File: src/rtl/bit_population_counter_iter_if.sv
// Producer/consumer bundle for the iterative population counter.
// Handshake: a word transfers on a rising edge where data_val_i and data_ready_o are both 1;
// data_val_o is a one-cycle pulse marking a fresh data_o and has no ready (the consumer cannot stall it).
interface bit_population_counter_iter_if #(
    parameter int WIDTH = 16
);
    localparam int OUT_W = $clog2(WIDTH) + 1;

    logic [WIDTH-1:0] data_i;
    logic             data_val_i;
    logic             count_zeros_i;
    logic             data_ready_o;
    logic [OUT_W-1:0] data_o;
    logic             data_val_o;
    logic             state_dbg;

    modport master (
        output data_i, data_val_i, count_zeros_i,
        input  data_ready_o, data_o, data_val_o, state_dbg
    );

    modport slave (
        input  data_i, data_val_i, count_zeros_i,
        output data_ready_o, data_o, data_val_o, state_dbg
    );
endinterface

File: src/rtl/bit_population_counter_iter.sv
// Iterative popcount: latches one word, sums CHUNK bits per clock, pulses the total.
// Zero-count mode inverts before padding so pad bits never contribute.
module bit_population_counter_iter #(
    parameter int WIDTH = 16,
    parameter int CHUNK = 4
) (
    input  logic clk_i,
    input  logic arstn_i,
    bit_population_counter_iter_if.slave bus
);
    localparam int NCHUNK = (WIDTH + CHUNK - 1) / CHUNK;
    localparam int PAD_W  = NCHUNK * CHUNK;
    localparam int OUT_W  = $clog2(WIDTH) + 1;
    localparam int IDX_W  = (NCHUNK > 1) ? $clog2(NCHUNK) : 1;

    typedef enum logic {
        IDLE  = 1'b0,
        COUNT = 1'b1
    } state_t;

    state_t           state;
    logic [PAD_W-1:0] shreg;
    logic [OUT_W-1:0] acc;
    logic [IDX_W-1:0] idx;
    logic [OUT_W-1:0] result;
    logic             result_val;
    logic [OUT_W-1:0] chunk_cnt;
    logic [WIDTH-1:0] word;

    assign word = bus.count_zeros_i ? ~bus.data_i : bus.data_i;

    // The current chunk always sits in the low CHUNK bits of the shift register.
    always_comb begin
        chunk_cnt = '0;
        for (int i = 0; i < CHUNK; i++) begin
            chunk_cnt = chunk_cnt + OUT_W'(shreg[i]);
        end
    end

    always_ff @(posedge clk_i or negedge arstn_i) begin
        if (!arstn_i) begin
            state      <= IDLE;
            shreg      <= '0;
            acc        <= '0;
            idx        <= '0;
            result     <= '0;
            result_val <= 1'b0;
        end else begin
            result_val <= 1'b0;
            case (state)
                IDLE: begin
                    if (bus.data_val_i) begin
                        shreg <= PAD_W'(word);
                        acc   <= '0;
                        idx   <= '0;
                        state <= COUNT;
                    end
                end
                COUNT: begin
                    acc   <= acc + chunk_cnt;
                    idx   <= idx + IDX_W'(1);
                    shreg <= shreg >> CHUNK;
                    if (idx == IDX_W'(NCHUNK - 1)) begin
                        result     <= acc + chunk_cnt;
                        result_val <= 1'b1;
                        state      <= IDLE;
                    end
                end
                default: state <= IDLE;
            endcase
        end
    end

    assign bus.data_ready_o = (state == IDLE);
    assign bus.data_o       = result;
    assign bus.data_val_o   = result_val;
    assign bus.state_dbg    = state;
endmodule
File: src/flat_wrapper.sv
// flat-port wrapper written by rule: the top's interface ports become plain ports
module bit_population_counter_iter_flat 
#(
    parameter int WIDTH = 16,
    parameter int CHUNK = 4
)
  (clk_i, arstn_i, bus_data_i, bus_data_val_i, bus_count_zeros_i, bus_data_ready_o, bus_data_o, bus_data_val_o, bus_state_dbg);
  bit_population_counter_iter_if #(.WIDTH(WIDTH)) bus_i ();
  input  logic clk_i;
  input  logic arstn_i;
  input wire logic [$bits(bus_i.data_i)-1:0] bus_data_i;
  input wire logic [$bits(bus_i.data_val_i)-1:0] bus_data_val_i;
  input wire logic [$bits(bus_i.count_zeros_i)-1:0] bus_count_zeros_i;
  output wire logic [$bits(bus_i.data_ready_o)-1:0] bus_data_ready_o;
  output wire logic [$bits(bus_i.data_o)-1:0] bus_data_o;
  output wire logic [$bits(bus_i.data_val_o)-1:0] bus_data_val_o;
  output wire logic [$bits(bus_i.state_dbg)-1:0] bus_state_dbg;
  assign bus_i.data_i = bus_data_i;
  assign bus_i.data_val_i = bus_data_val_i;
  assign bus_i.count_zeros_i = bus_count_zeros_i;
  assign bus_data_ready_o = bus_i.data_ready_o;
  assign bus_data_o = bus_i.data_o;
  assign bus_data_val_o = bus_i.data_val_o;
  assign bus_state_dbg = bus_i.state_dbg;
  bit_population_counter_iter #(.WIDTH(WIDTH), .CHUNK(CHUNK)) u_core (.clk_i(clk_i), .arstn_i(arstn_i), .bus(bus_i));
endmodule
File: config.mk
export PLATFORM = ihp-sg13g2
export DESIGN_NAME = bit_population_counter_iter_flat
export DESIGN_NICKNAME = d
export VERILOG_FILES = /design/src/rtl/bit_population_counter_iter_if.sv /design/src/rtl/bit_population_counter_iter.sv /design/src/flat_wrapper.sv
export SDC_FILE = /design/constraint.sdc
export NUM_CORES = 1
export LEC_CHECK = 0
export BUFFER_PORTS_ARGS = -buffer_cell sg13g2_buf_2
export CAP_MARGIN = 10
export CORE_AREA = 20 20 96 99
export DETAILED_ROUTE_END_ITERATION = 16
export DIE_AREA = 0 0 116 119
export PLACE_DENSITY = 0.76
export SLEW_MARGIN = 20
export SYNTH_ARGS = -nofsm -noshare
export SYNTH_HDL_FRONTEND = slang
export SYNTH_SLANG_ARGS = --single-unit
File: constraint.sdc
create_clock -name clk_i -period 1.3 [get_ports clk_i]
set_input_delay 0.065 -clock clk_i [delete_from_list [all_inputs] [get_ports clk_i]]
set_output_delay 0.065 -clock clk_i [all_outputs]
set_load 0.02 [all_outputs]
After elaboration in Yosys (flattened, before gate mapping)
Cells that the tools add are included.
Storage, ports and cells
  register bits: 30
Cells by class
  reductions and logical operators: 1
  $add $sub $neg: 5
  multiplexer cells: 12
  bitwise operators: 2
  equal/unequal tests: 2
Operators with widths (count)
  2-to-1 mux 16 bit: 2
  case mux 16 bit (2 select lines): 1
  inverter 16 bit: 1
  adder 5 x 1 -> 5 bit: 2
  case mux 5 bit (2 select lines): 1
  adder 5 bit: 1
  2-to-1 mux 5 bit: 1
  2-to-1 mux 1 bit: 4
  case mux 2 bit (2 select lines): 1
  adder 1 x 1 -> 2 bit: 1
  adder 2 x 1 -> 2 bit, second input constant: 1
  == test 2 bit, second input constant: 1
  2-to-1 mux 2 bit: 1
  != test 2 bit, second input constant: 1
  case mux 1 bit (2 select lines): 1
  AND reduction 2 bit: 1
  inverter 1 bit: 1

Depth between registers and ports, before layout
Gate-level depths: netlist of run 1.
  depth after elaboration: 5
  gate-level depth with buffers: 7

Worst setup path before layout of run 1
Ideal clock, no wire load.
  kind: reg2reg
  from: reg u_core.shreg[3]
  to: reg u_core.acc[1]
  setup time: 0.119 ns
  data required time: 1.181 ns
  slack: 0.241 ns
  arrival: 0.940 ns
  path buffers: 1
  stages on the path, launching flop included: 7
  cell sequence: dfrbpq_1 > buf_16 > and2_2 > a221oi_1 > nand4_1 > a21o_1 > a21o_1
On the way
  longest elaborated chain between the ends: 3
Ends and longest elaborated chain
  start: declaration: line bit_population_counter_iter.sv:22  | logic [PAD_W-1:0] shreg;
  start signal: assignment: line bit_population_counter_iter.sv:53  | shreg <= PAD_W'(word);
  start signal: assignment: line bit_population_counter_iter.sv:62  | shreg <= shreg >> CHUNK;
  adder 5 x 1 -> 5 bit: line bit_population_counter_iter.sv:36  | chunk_cnt = chunk_cnt + OUT_W'(shreg[i]);
  adder 5 bit: line bit_population_counter_iter.sv:60  | acc <= acc + chunk_cnt;
  case mux 5 bit (2 select lines): line bit_population_counter_iter.sv:50  | case (state)
  end signal: assignment: line bit_population_counter_iter.sv:60
  end: declaration: line bit_population_counter_iter.sv:23  | logic [OUT_W-1:0] acc;
Every way passes these cells.
A chain may end at the register's enable or synchronous reset.

Final worst setup path of run 1
  from: reg u_core.acc[0]
  to: reg u_core.acc[1]
On the way
  longest elaborated chain between the ends: 2
Ends and longest elaborated chain (line)
  adder 5 bit: bit_population_counter_iter.sv:60
  case mux 5 bit (2 select lines): bit_population_counter_iter.sv:50
Every way passes these cells.

==> results of run 1 <==
## through the flow
stage / instance area (um2) / hold slack (ps) / power [mW] / setup WS, ps
floorplan: 3148 / 162.0 / 2.707 / 240.6
global placement: 3346 / 272.9 / 2.863 / 196.5
detailed placement: 3346 / 275.7 / 2.905 / 132.9
CTS: 3487 / 74.67 / 3.381 / 125.0
global route: 3487 / 79.49 / 3.571 / 44.95
finish: 3487 / 89.77 / 3.364 / 115.8
## sequential cells by signal (all words and copies together), names as in the netlist
signal / flops
u_core.acc: 5
u_core.shreg: 16
u_core.bus.state_dbg: 1
u_core.bus.data_val_o: 1
u_core.idx: 2
u_core.bus.data_o: 5
## kinds of logic (layout without fill, tap and decap cells)
family	count (synthesis)	count (layout)	share of synthesized area [%]
simple gates	76	76	19.77
mux	1	1	0.5764
buf+inv	22	67	7.839
flops	30	30	46.69
compound gates	47	47	14.52
xor+xnor	23	23	10.61
## layout make-up
type                            instances  area share, %
Sequential cell                        30          42.14
Multi-Input combinational cell        147          41.05
Timing Repair Buffer                   50          11.81
Inverter                                6         0.9365
Clock inverter                          2         0.3122
Clock buffer                            9          3.746
## worst register-to-register path: cells and delay by family, from the launching register on
kind                   cells  stage delay, ps
AO/OA/AOI/OAI              3             390
AND/OR/NAND/NOR            2             310
flip-flops                 1             250
buffers and inverters      1             130
## final timing paths
kind	cells past startpoint	end	start
setup / recovery	6	u_core.acc[1]	u_core.acc[0]
hold / removal	3	u_core.shreg[14]	bus_data_val_i
setup reg to reg	6	u_core.acc[1]	u_core.acc[0]
hold reg to reg	2	u_core.shreg[4]	u_core.shreg[8]
max in group asynchronous	2	u_core.acc[2]	arstn_i
min in group asynchronous	1	u_core.shreg[13]	arstn_i
## where the power goes
part           switching, mW  total, mW  internal, mW
Combinational          0.547      0.974         0.427
Sequential             0.191       1.92          1.73
Clock                  0.212      0.469         0.257
## per-layer routing
metal / vias up / global-route usage [%] / share of wire [%]
Metal5: - / 0 / 0
Metal4: 0 / 0 / 3.8
Metal3: 35 / 7.410 / 39
Metal2: 627 / 15.55 / 58
Metal1: 778 / - / -
## layout by cell type (no fill, tap or decap), types with 2 or more instances in the layout
cell / count
or4_1: 2
o21ai_1: 22
buf_1: 23
and2_1: 3
xor2_1: 7
a21oi_1: 17
dfrbpq_1: 30
nand3_1: 11
inv_1: 8
xnor2_1: 16
a221oi_1: 2
nand2_1: 22
nor3_1: 8
a21o_1: 5
buf_4: 9
buf_2: 27
nor2_1: 25
==> results_dict.tcl, run 1 <==
set metrics [dict create \
    wl_metal4_um 188 \
    multi_input_area_um2 1432 \
    maxSlewViolCount 0 \
    worst_slew_pin_slew_ps 247.1 \
    synth_ff_type "dfrbpq_1" \
    drc 0 \
    yosysMostFrequentCell "dfrbpq_1" \
    cp-start-kind "flop" \
    wl_metal3_um 1918 \
    cts.repair.resized 0 \
    core_um2 5734 \
    min_period_ps 1184 \
    yosysWarnings 1 \
    status "finished, final reports clean" \
    fin_nets 264 \
    grt_usage_pct 5.441 \
    numPlacedInstances 233 \
    synth_common_cells "30 x dfrbpq_1, 25 x nor2_1, 22 x nand2_1, 22 x o21ai_1, 17 x a21oi_1" \
    insertion_delay_ps 210 \
    postRouteWirelength_um 4979 \
    tapCellCount 0 \
    slew_headroom_pct 90.15 \
    root_buffer "buf_4" \
    placementRows 20 \
    grt_start_max_net_pins 9 \
    gp_congestion 0.5019 \
    rsz0062_at_grt "false" \
    hpwl_um 3848 \
    portBuffers 27 \
    final_antenna_net_count 0 \
    syn-num-nets 219 \
    vias 1440 \
    path_buf_inv 1 \
    synth_seq_area_share_pct 46.69 \
    cts_tree "done" \
    reg2reg_slack_ps 120 \
    ys_ff_latch 30 \
    cts_hold_buf 0 \
    vias_per_cell 5.902 \
    chipWidth_um 116 \
    fin_util_pct 60.82 \
    grt_overflow_total 0 \
    nFillCells 318 \
    hold_path.class "in2reg" \
    cts_num_sinks 30 \
    drive_above_1_share_pct 15.57 \
    cpMostUsedCell "a21o_1" \
    finalCritPeriodShare_pct 91.09 \
    die_area_um2 13800 \
    grt_pass1_vias 1445 \
    synth_area_um2 3148 \
    area_growth_pct 10.78 \
    hold_viol_final 0 \
    synth_cells 199 \
    cts_buffer_depth 2 \
    max_stage_delay_ps 250 \
    die_y_um 119 \
    cts_setup_buffers 0 \
    first_iter_violations 46 \
    p_per_area_nw_per_um2 964.5 \
    yosys-top-cells-area "dfrbpq_1 47%, xnor2_1 7.4%, o21ai_1 6.3%, nor2_1 5.8%, nand2_1 5.1%" \
    worstPathRequired_ps 1400 \
    endpoint_kind "flop" \
    crit_chain "buf_1 > nor4_1 > a221oi_1 > nand4_1 > a21o_1 > a21o_1" \
    arrival_ps 1280 \
    yosysTopAreaCellShare_pct 46.69 \
    fin_setup_tns_ps 0 \
    setup_viol 0 \
    wl_metal2_um 2872 \
    pin_count 28 \
    synth_cell_types 26 \
    clock-skew-final_ps 4.535 \
    layout.cells.non_filler 244 \
    start_util_pct 54.91 \
    crit_fanout 8 \
    path_class "reg2reg" \
    path_clk_slew_ps 40 \
    vdd_ir_drop_max_uv 14240 \
    p_leak_nw 155.8 \
    grt_pass1_wl_um 8539 \
    cts_made_buffers 9 \
    avgSynthCellArea_um2 15.82 \
    synth_area_leader_cell "dfrbpq_1" \
    drv_fanout 0 \
    wl_per_cell_um 20.41 \
    seq_area_um2 1470 \
    ctsHtreeMaxLevel 3 \
    path_delay_family "compound AO/OA/AOI/OAI gates" \
    cp_slowest_cell "dfrbpq_1" \
    dr.pass1.iters 4 \
    n_antenna_cell 0 \
    antenna_found_initial 0 \
    max_cap_viol_count 0 \
    max_freq_mhz 844.4 \
]
No activity file was read; power rests on OpenSTA's default activity.
==> run 2, diff against run 1 <==
--- a/config.mk
+++ b/config.mk
@@ -5,11 +5,12 @@
 export SDC_FILE = /design/constraint.sdc
 export NUM_CORES = 1
 export LEC_CHECK = 0
+export ABC_CLOCK_PERIOD_IN_PS = 1200
 export BUFFER_PORTS_ARGS = -buffer_cell sg13g2_buf_2
 export CAP_MARGIN = 10
-export CORE_AREA = 20 20 96 99
+export CORE_AREA = 25 25 101 104
 export DETAILED_ROUTE_END_ITERATION = 16
-export DIE_AREA = 0 0 116 119
+export DIE_AREA = 0 0 126 129
 export PLACE_DENSITY = 0.76
 export SLEW_MARGIN = 20
 export SYNTH_ARGS = -nofsm -noshare
==> constraint.sdc (replaced) <==
create_clock -name clk_i -period 1.2 [get_ports clk_i]
set_input_delay 0.06 -clock clk_i [delete_from_list [all_inputs] [get_ports clk_i]]
set_output_delay 0.06 -clock clk_i [all_outputs]
set_load 0.02 [all_outputs]
==> run 2 against run 1 <==
Effect of this change: routed wire length increased by 2.7%; core utilization up 0.71 points; combinational power grew 9%; fmax increased by 6.4%; worst setup slack worse by 29 ps.
==> results_dict.tcl, run 2 (synthesis gave the netlist of run 1 again) <==
set metrics [dict create \
    status "finished, final reports clean" \
    max_freq_mhz 898.1 \
    grt_usage_pct 4.734 \
    antenna_found_initial 0 \
    chipWidth_um 126 \
    start_util_pct 55.25 \
    vias 1411 \
    min_period_ps 1113 \
    n_antenna_cell 0 \
    nFillCells 306 \
    design_area_um2 3505 \
    area_growth_pct 11.35 \
    clock-skew-final_ps 2.729 \
    hpwl_um 4001 \
    final_antenna_net_count 0 \
    postRouteWirelength_um 5111 \
    cts_made_buffers 9 \
    die_area_um2 16250 \
    maxSlewViolCount 0 \
    combPwrFrac_pct 29.0 \
    layout.cells.non_filler 246 \
    cts.repair.resized 0 \
    largest_register_ffs 16 \
    cts_tree "done" \
    worst_slew_pin_slew_ps 229.5 \
    gp_congestion 0.4622 \
    insertion_delay_ps 210 \
    path_clk_slew_ps 40 \
    worstPathRequired_ps 1300 \
    grt_overflow_total 0 \
    wl_per_cell_um 20.78 \
    seq_area_um2 1471 \
    vias_per_cell 5.736 \
    dr.pass1.iters 6 \
    reg2reg_slack_ps 90 \
    numPlacedInstances 235 \
    fin_setup_tns_ps 0 \
    multi_input_area_um2 1432 \
    root_buffer "buf_4" \
    pwr-share-seq_pct 57.1 \
    rr_startpoint "u_core.shreg[2]" \
    drc 0 \
    die_y_um 129 \
    max_cap_viol_count 0 \
    final_common_cell "dfrbpq_1" \
    intPower_mw 2.627 \
    top_register "u_core.shreg" \
    path_class "reg2reg" \
    grt_pass1_vias 1413 \
    hold_path.class "in2async" \
    hold_viol_final 0 \
    cts_buffer_depth 2 \
    drv_fanout 0 \
    mostFrequentLayoutCells "29 x dfrbpq_1, 28 x buf_2, 25 x nor2_1" \
    setup_viol 0 \
    cts_setup_buffers 0 \
    crit_fanout 8 \
    dpl_cell_area_um2 3362 \
    ctsHtreeMaxLevel 3 \
    cts_hold_buf 0 \
    pin_count 28 \
    finalCritPeriodShare_pct 92.79 \
    tapCellCount 0 \
    placementRows 20 \
    vdd_ir_drop_max_uv 8465 \
    core_um2 5697 \
    r2r_cells 5 \
    drive_above_1_share_pct 16.26 \
    grt_pass1_wl_um 8517 \
    first_iter_violations 51 \
    arrival_ps 1220 \
    endpoint_kind "flop" \
    rsz0062_at_grt "false" \
    fin_nets 266 \
    cts_num_sinks 30 \
    pwr-share-clk_pct 13.9 \
    grt_start_max_net_pins 9 \
    cp-start-kind "flop" \
    portBuffers 27 \
    p_leak_nw 154.1 \
    p_per_area_nw_per_um2 1041 \
    slew_headroom_pct 90.85 \
    reg2reg_to "u_core.acc[1]" \
    switchingPower_mw 1.023 \
    switching_share_pct 28.03 \
]
## run 2: metal layers
layer,GRT usage (%),wire [um],part of all wire [%],vias to the layer above
Metal1,-,-,-,786
Metal2,13.31,3051,60,607
Metal3,6.535,1993,39,18
Metal4,0,66,1.3,0
Metal5,0,0,0,-
## run 2: through the flow
stage               hold slack [ps]  power (mW)  setup slack [ps]  utilization, %
floorplan                     157.0       2.933             140.6               -
global placement              272.7       3.122             115.6           59.01
detailed placement            276.8       3.153             63.60           59.01
CTS                           73.79       3.667             50.55           61.50
global route                  59.93       3.892             9.681           61.53
finish                        75.14       3.650             86.50           61.53
## run 2: worst max-delay path by stage
stage,endpoint,slack (ps),start
global route,u_core.acc[1],10,u_core.shreg[2]
global placement,u_core.acc[1],120,u_core.acc[0]
detailed placement,u_core.acc[1],60,u_core.acc[0]
finish,u_core.acc[1],90,u_core.shreg[2]
CTS,u_core.acc[1],50,u_core.acc[0]
floorplan,u_core.acc[1],140,u_core.shreg[3]
## run 2: final cells by class
cell class | count | share of cell area (%)
multi-input cells | 147 | 40.84
inverters | 6 | 0.9317
repair buffers | 52 | 12.22
clock buffers | 9 | 3.727
flip-flops and latches | 30 | 41.98
clock inverters | 2 | 0.3106
## run 2: critical path: stages (launching register included)
cell and delay [ps]:
dfrbpq_1 250, and2_2 130, a221oi_1 150, nand4_1 200, a21o_1 170, a21o_1 110
## run 2: power groups by stage
| stage | registers (mW) | clock network, mW | logic [mW] |
|---|---|---|---|
| 2_1_floorplan | 2.06 | 0 | 0.874 |
| 3_5_place_dp | 2.10 | 0 | 1.06 |
| 3_3_place_gp | 2.08 | 0 | 1.04 |
| 5_1_grt | 2.12 | 0.571 | 1.20 |
| 6_report | 2.09 | 0.507 | 1.06 |
| 4_1_cts | 2.08 | 0.522 | 1.06 |
==> run 3, diff against run 2 <==
--- a/config.mk
+++ b/config.mk
@@ -8,11 +8,13 @@
 export ABC_CLOCK_PERIOD_IN_PS = 1200
 export BUFFER_PORTS_ARGS = -buffer_cell sg13g2_buf_2
 export CAP_MARGIN = 10
-export CORE_AREA = 25 25 101 104
+export CORE_AREA = 25 25 112 94
 export DETAILED_ROUTE_END_ITERATION = 16
-export DIE_AREA = 0 0 126 129
-export PLACE_DENSITY = 0.76
+export DIE_AREA = 0 0 137 119
+export PLACE_DENSITY = 0.77
+export SETUP_SLACK_MARGIN = 0.4
 export SLEW_MARGIN = 20
 export SYNTH_ARGS = -nofsm -noshare
 export SYNTH_HDL_FRONTEND = slang
 export SYNTH_SLANG_ARGS = --single-unit
+export TNS_END_PERCENT = 1
==> run 3 against run 2 <==
Effect of this change: fmax is 4.0% higher; design area rose by 2.6%; core utilization increased by 3.3 points; critical path depth rose by 2; count of clock-buffer cells in the layout up 5; non-clock buffer count up 4; register-to-register slack improved by 40 ps; sequential share of layout area fell by 0.93 points; routed wire length increased by 5.0%; worst hold slack got worse by 9.4 ps; power increased by 4.0%; critical endpoint is now u_core.bus.data_o[1]; largest cell class unchanged.
==> results_dict.tcl, run 3 (synthesis gave the netlist of run 1 again) <==
set metrics [dict create \
    chipWidth_um 137 \
    crit_chain "buf_8 > o21ai_1 > a21o_1 > nand4_1 > buf_2 > xor2_1 > o21ai_1" \
    worstPathRequired_ps 1280 \
    cts_num_sinks 30 \
    final_antenna_net_count 0 \
    setup_viol 0 \
    grt_usage_pct 4.841 \
    reg2reg_slack_ps 130 \
    rsz0062_at_grt "true" \
    tapCellCount 0 \
    grt_pass1_vias 1466 \
    vdd_ir_drop_max_uv 7823 \
    reg2reg_to "u_core.bus.data_o[1]" \
    clock-skew-final_ps 7.017 \
    finalCritPeriodShare_pct 89.18 \
    gp_congestion 0.4542 \
    endpoint_kind "flop" \
    hpwl_um 3992 \
    p_leak_nw 136.7 \
    hold_viol_final 0 \
    mostFrequentLayoutCells "31 x buf_2, 29 x buf_1, 26 x dfrbpq_1" \
    start_util_pct 56.70 \
    insertion_delay_ps 220 \
    fin_nets 270 \
    die_y_um 119 \
    first_iter_violations 74 \
    drive_above_1_share_pct 18.43 \
    path_class "reg2reg" \
    top_register "u_core.shreg" \
    cp_slowest_cell "dfrbpq_2" \
    max_stage_delay_ps 220 \
    path_buf_inv 2 \
    crit_fanout 8 \
    status "finished, final reports clean" \
    grt_start_max_net_pins 9 \
    p_per_area_nw_per_um2 1055 \
    cts_tree "done" \
    cts_made_buffers 9 \
    antenna_found_initial 0 \
    largest_register_ffs 16 \
    hold_path.class "in2async" \
    dr.pass1.iters 4 \
    r2r_cells 7 \
    drv_fanout 0 \
    die_area_um2 16300 \
    n_antenna_cell 0 \
    core_um2 5552 \
    fin_setup_tns_ps 0 \
    slew_headroom_pct 90.71 \
    ctsHtreeMaxLevel 3 \
    wl_per_cell_um 21.05 \
    cpMostUsedCell "o21ai_1" \
    fin_hold_ws_ps 65.71 \
    grt_pass1_wl_um 8956 \
    pin_count 28 \
    placementRows 17 \
    portBuffers 27 \
    max_freq_mhz 934.4 \
    root_buffer "buf_4" \
    cts_buffer_depth 2 \
    max_cap_viol_count 0 \
    drc 0 \
    min_period_ps 1070 \
    vias_per_cell 5.624 \
    cts_hold_buf 0 \
    vias 1434 \
    cp.depth 7 \
    nFillCells 306 \
    grt_overflow_total 0 \
    cp-start-kind "flop" \
    arrival_ps 1150 \
    postRouteWirelength_um 5368 \
    path_delay_family "compound AO/OA/AOI/OAI gates" \
    worst_slew_pin_slew_ps 232.9 \
    path_clk_slew_ps 40 \
    final_common_cell "buf_2" \
    rr_startpoint "u_core.acc[0]" \
    area_growth_pct 14.29 \
    maxSlewViolCount 0 \
]
[run 3: cell types whose count changed in the layout (fill, tap and decap cells not counted), sizes merged]
cell / change
buf: +9
[run 3: worst max path at each step]
stage	startpoint	to	slack, ps
after floorplan	u_core.shreg[3]	u_core.acc[2]	190
after global placement	u_core.acc[0]	u_core.acc[1]	130
after detailed placement	u_core.shreg[2]	u_core.acc[1]	70
after CTS	u_core.acc[0]	u_core.bus.data_o[1]	150
after global routing	u_core.shreg[2]	u_core.bus.data_o[2]	40
final	u_core.acc[0]	u_core.bus.data_o[1]	130
[run 3: what timing repair did]
item,in CTS,in global routing
setup buffers,4,2
endpoints found under the setup margin,23,23
pin swaps,4,3
gates resized for setup,5,1
[run 3: per-layer routing]
layer / global-route usage, % / routed length [um]
Metal5: 0 / 5
Metal3: 6.950 / 2106
Metal4: 0.05621 / 102
Metal2: 13.18 / 3153
[run 3: area by class of cell]
type	instances	area [um2]	share of cell area, %
Sequential cell	30	1477	41.05
Multi-Input combinational cell	147	1432	39.79
Clock buffer	14	166.9	4.639
Clock inverter	2	10.89	0.3026
Inverter	6	32.66	0.9077
Timing Repair Buffer	56	479.0	13.31
[run 3: metrics by stage]
| step | util, % | area (um2) | std cells | setup WS (ps) | power (mW) |
|---|---|---|---|---|---|
| floorplan | - | 3150 | 199 | 189.8 | 2.935 |
| global placement | 60.36 | 3351 | 233 | 133.0 | 3.112 |
| detailed placement | 60.36 | 3351 | 233 | 73.87 | 3.146 |
| CTS | 64.51 | 3582 | 253 | 145.1 | 3.800 |
| global route | 64.80 | 3598 | 255 | 43.09 | 4.048 |
| finish | 64.80 | 3598 | 255 | 129.8 | 3.795 |
[run 3: power by group]
part	switching, mW	internal, mW
clock network	0.254	0.326
logic	0.610	0.527
registers	0.195	1.88
[run 3: worst reg2reg max path: stages (launching register included)]
cell and delay (ps):
dfrbpq_2 220, buf_8 90, o21ai_1 60, a21o_1 140, nand4_1 100, buf_2 120, xor2_1 100, o21ai_1 100
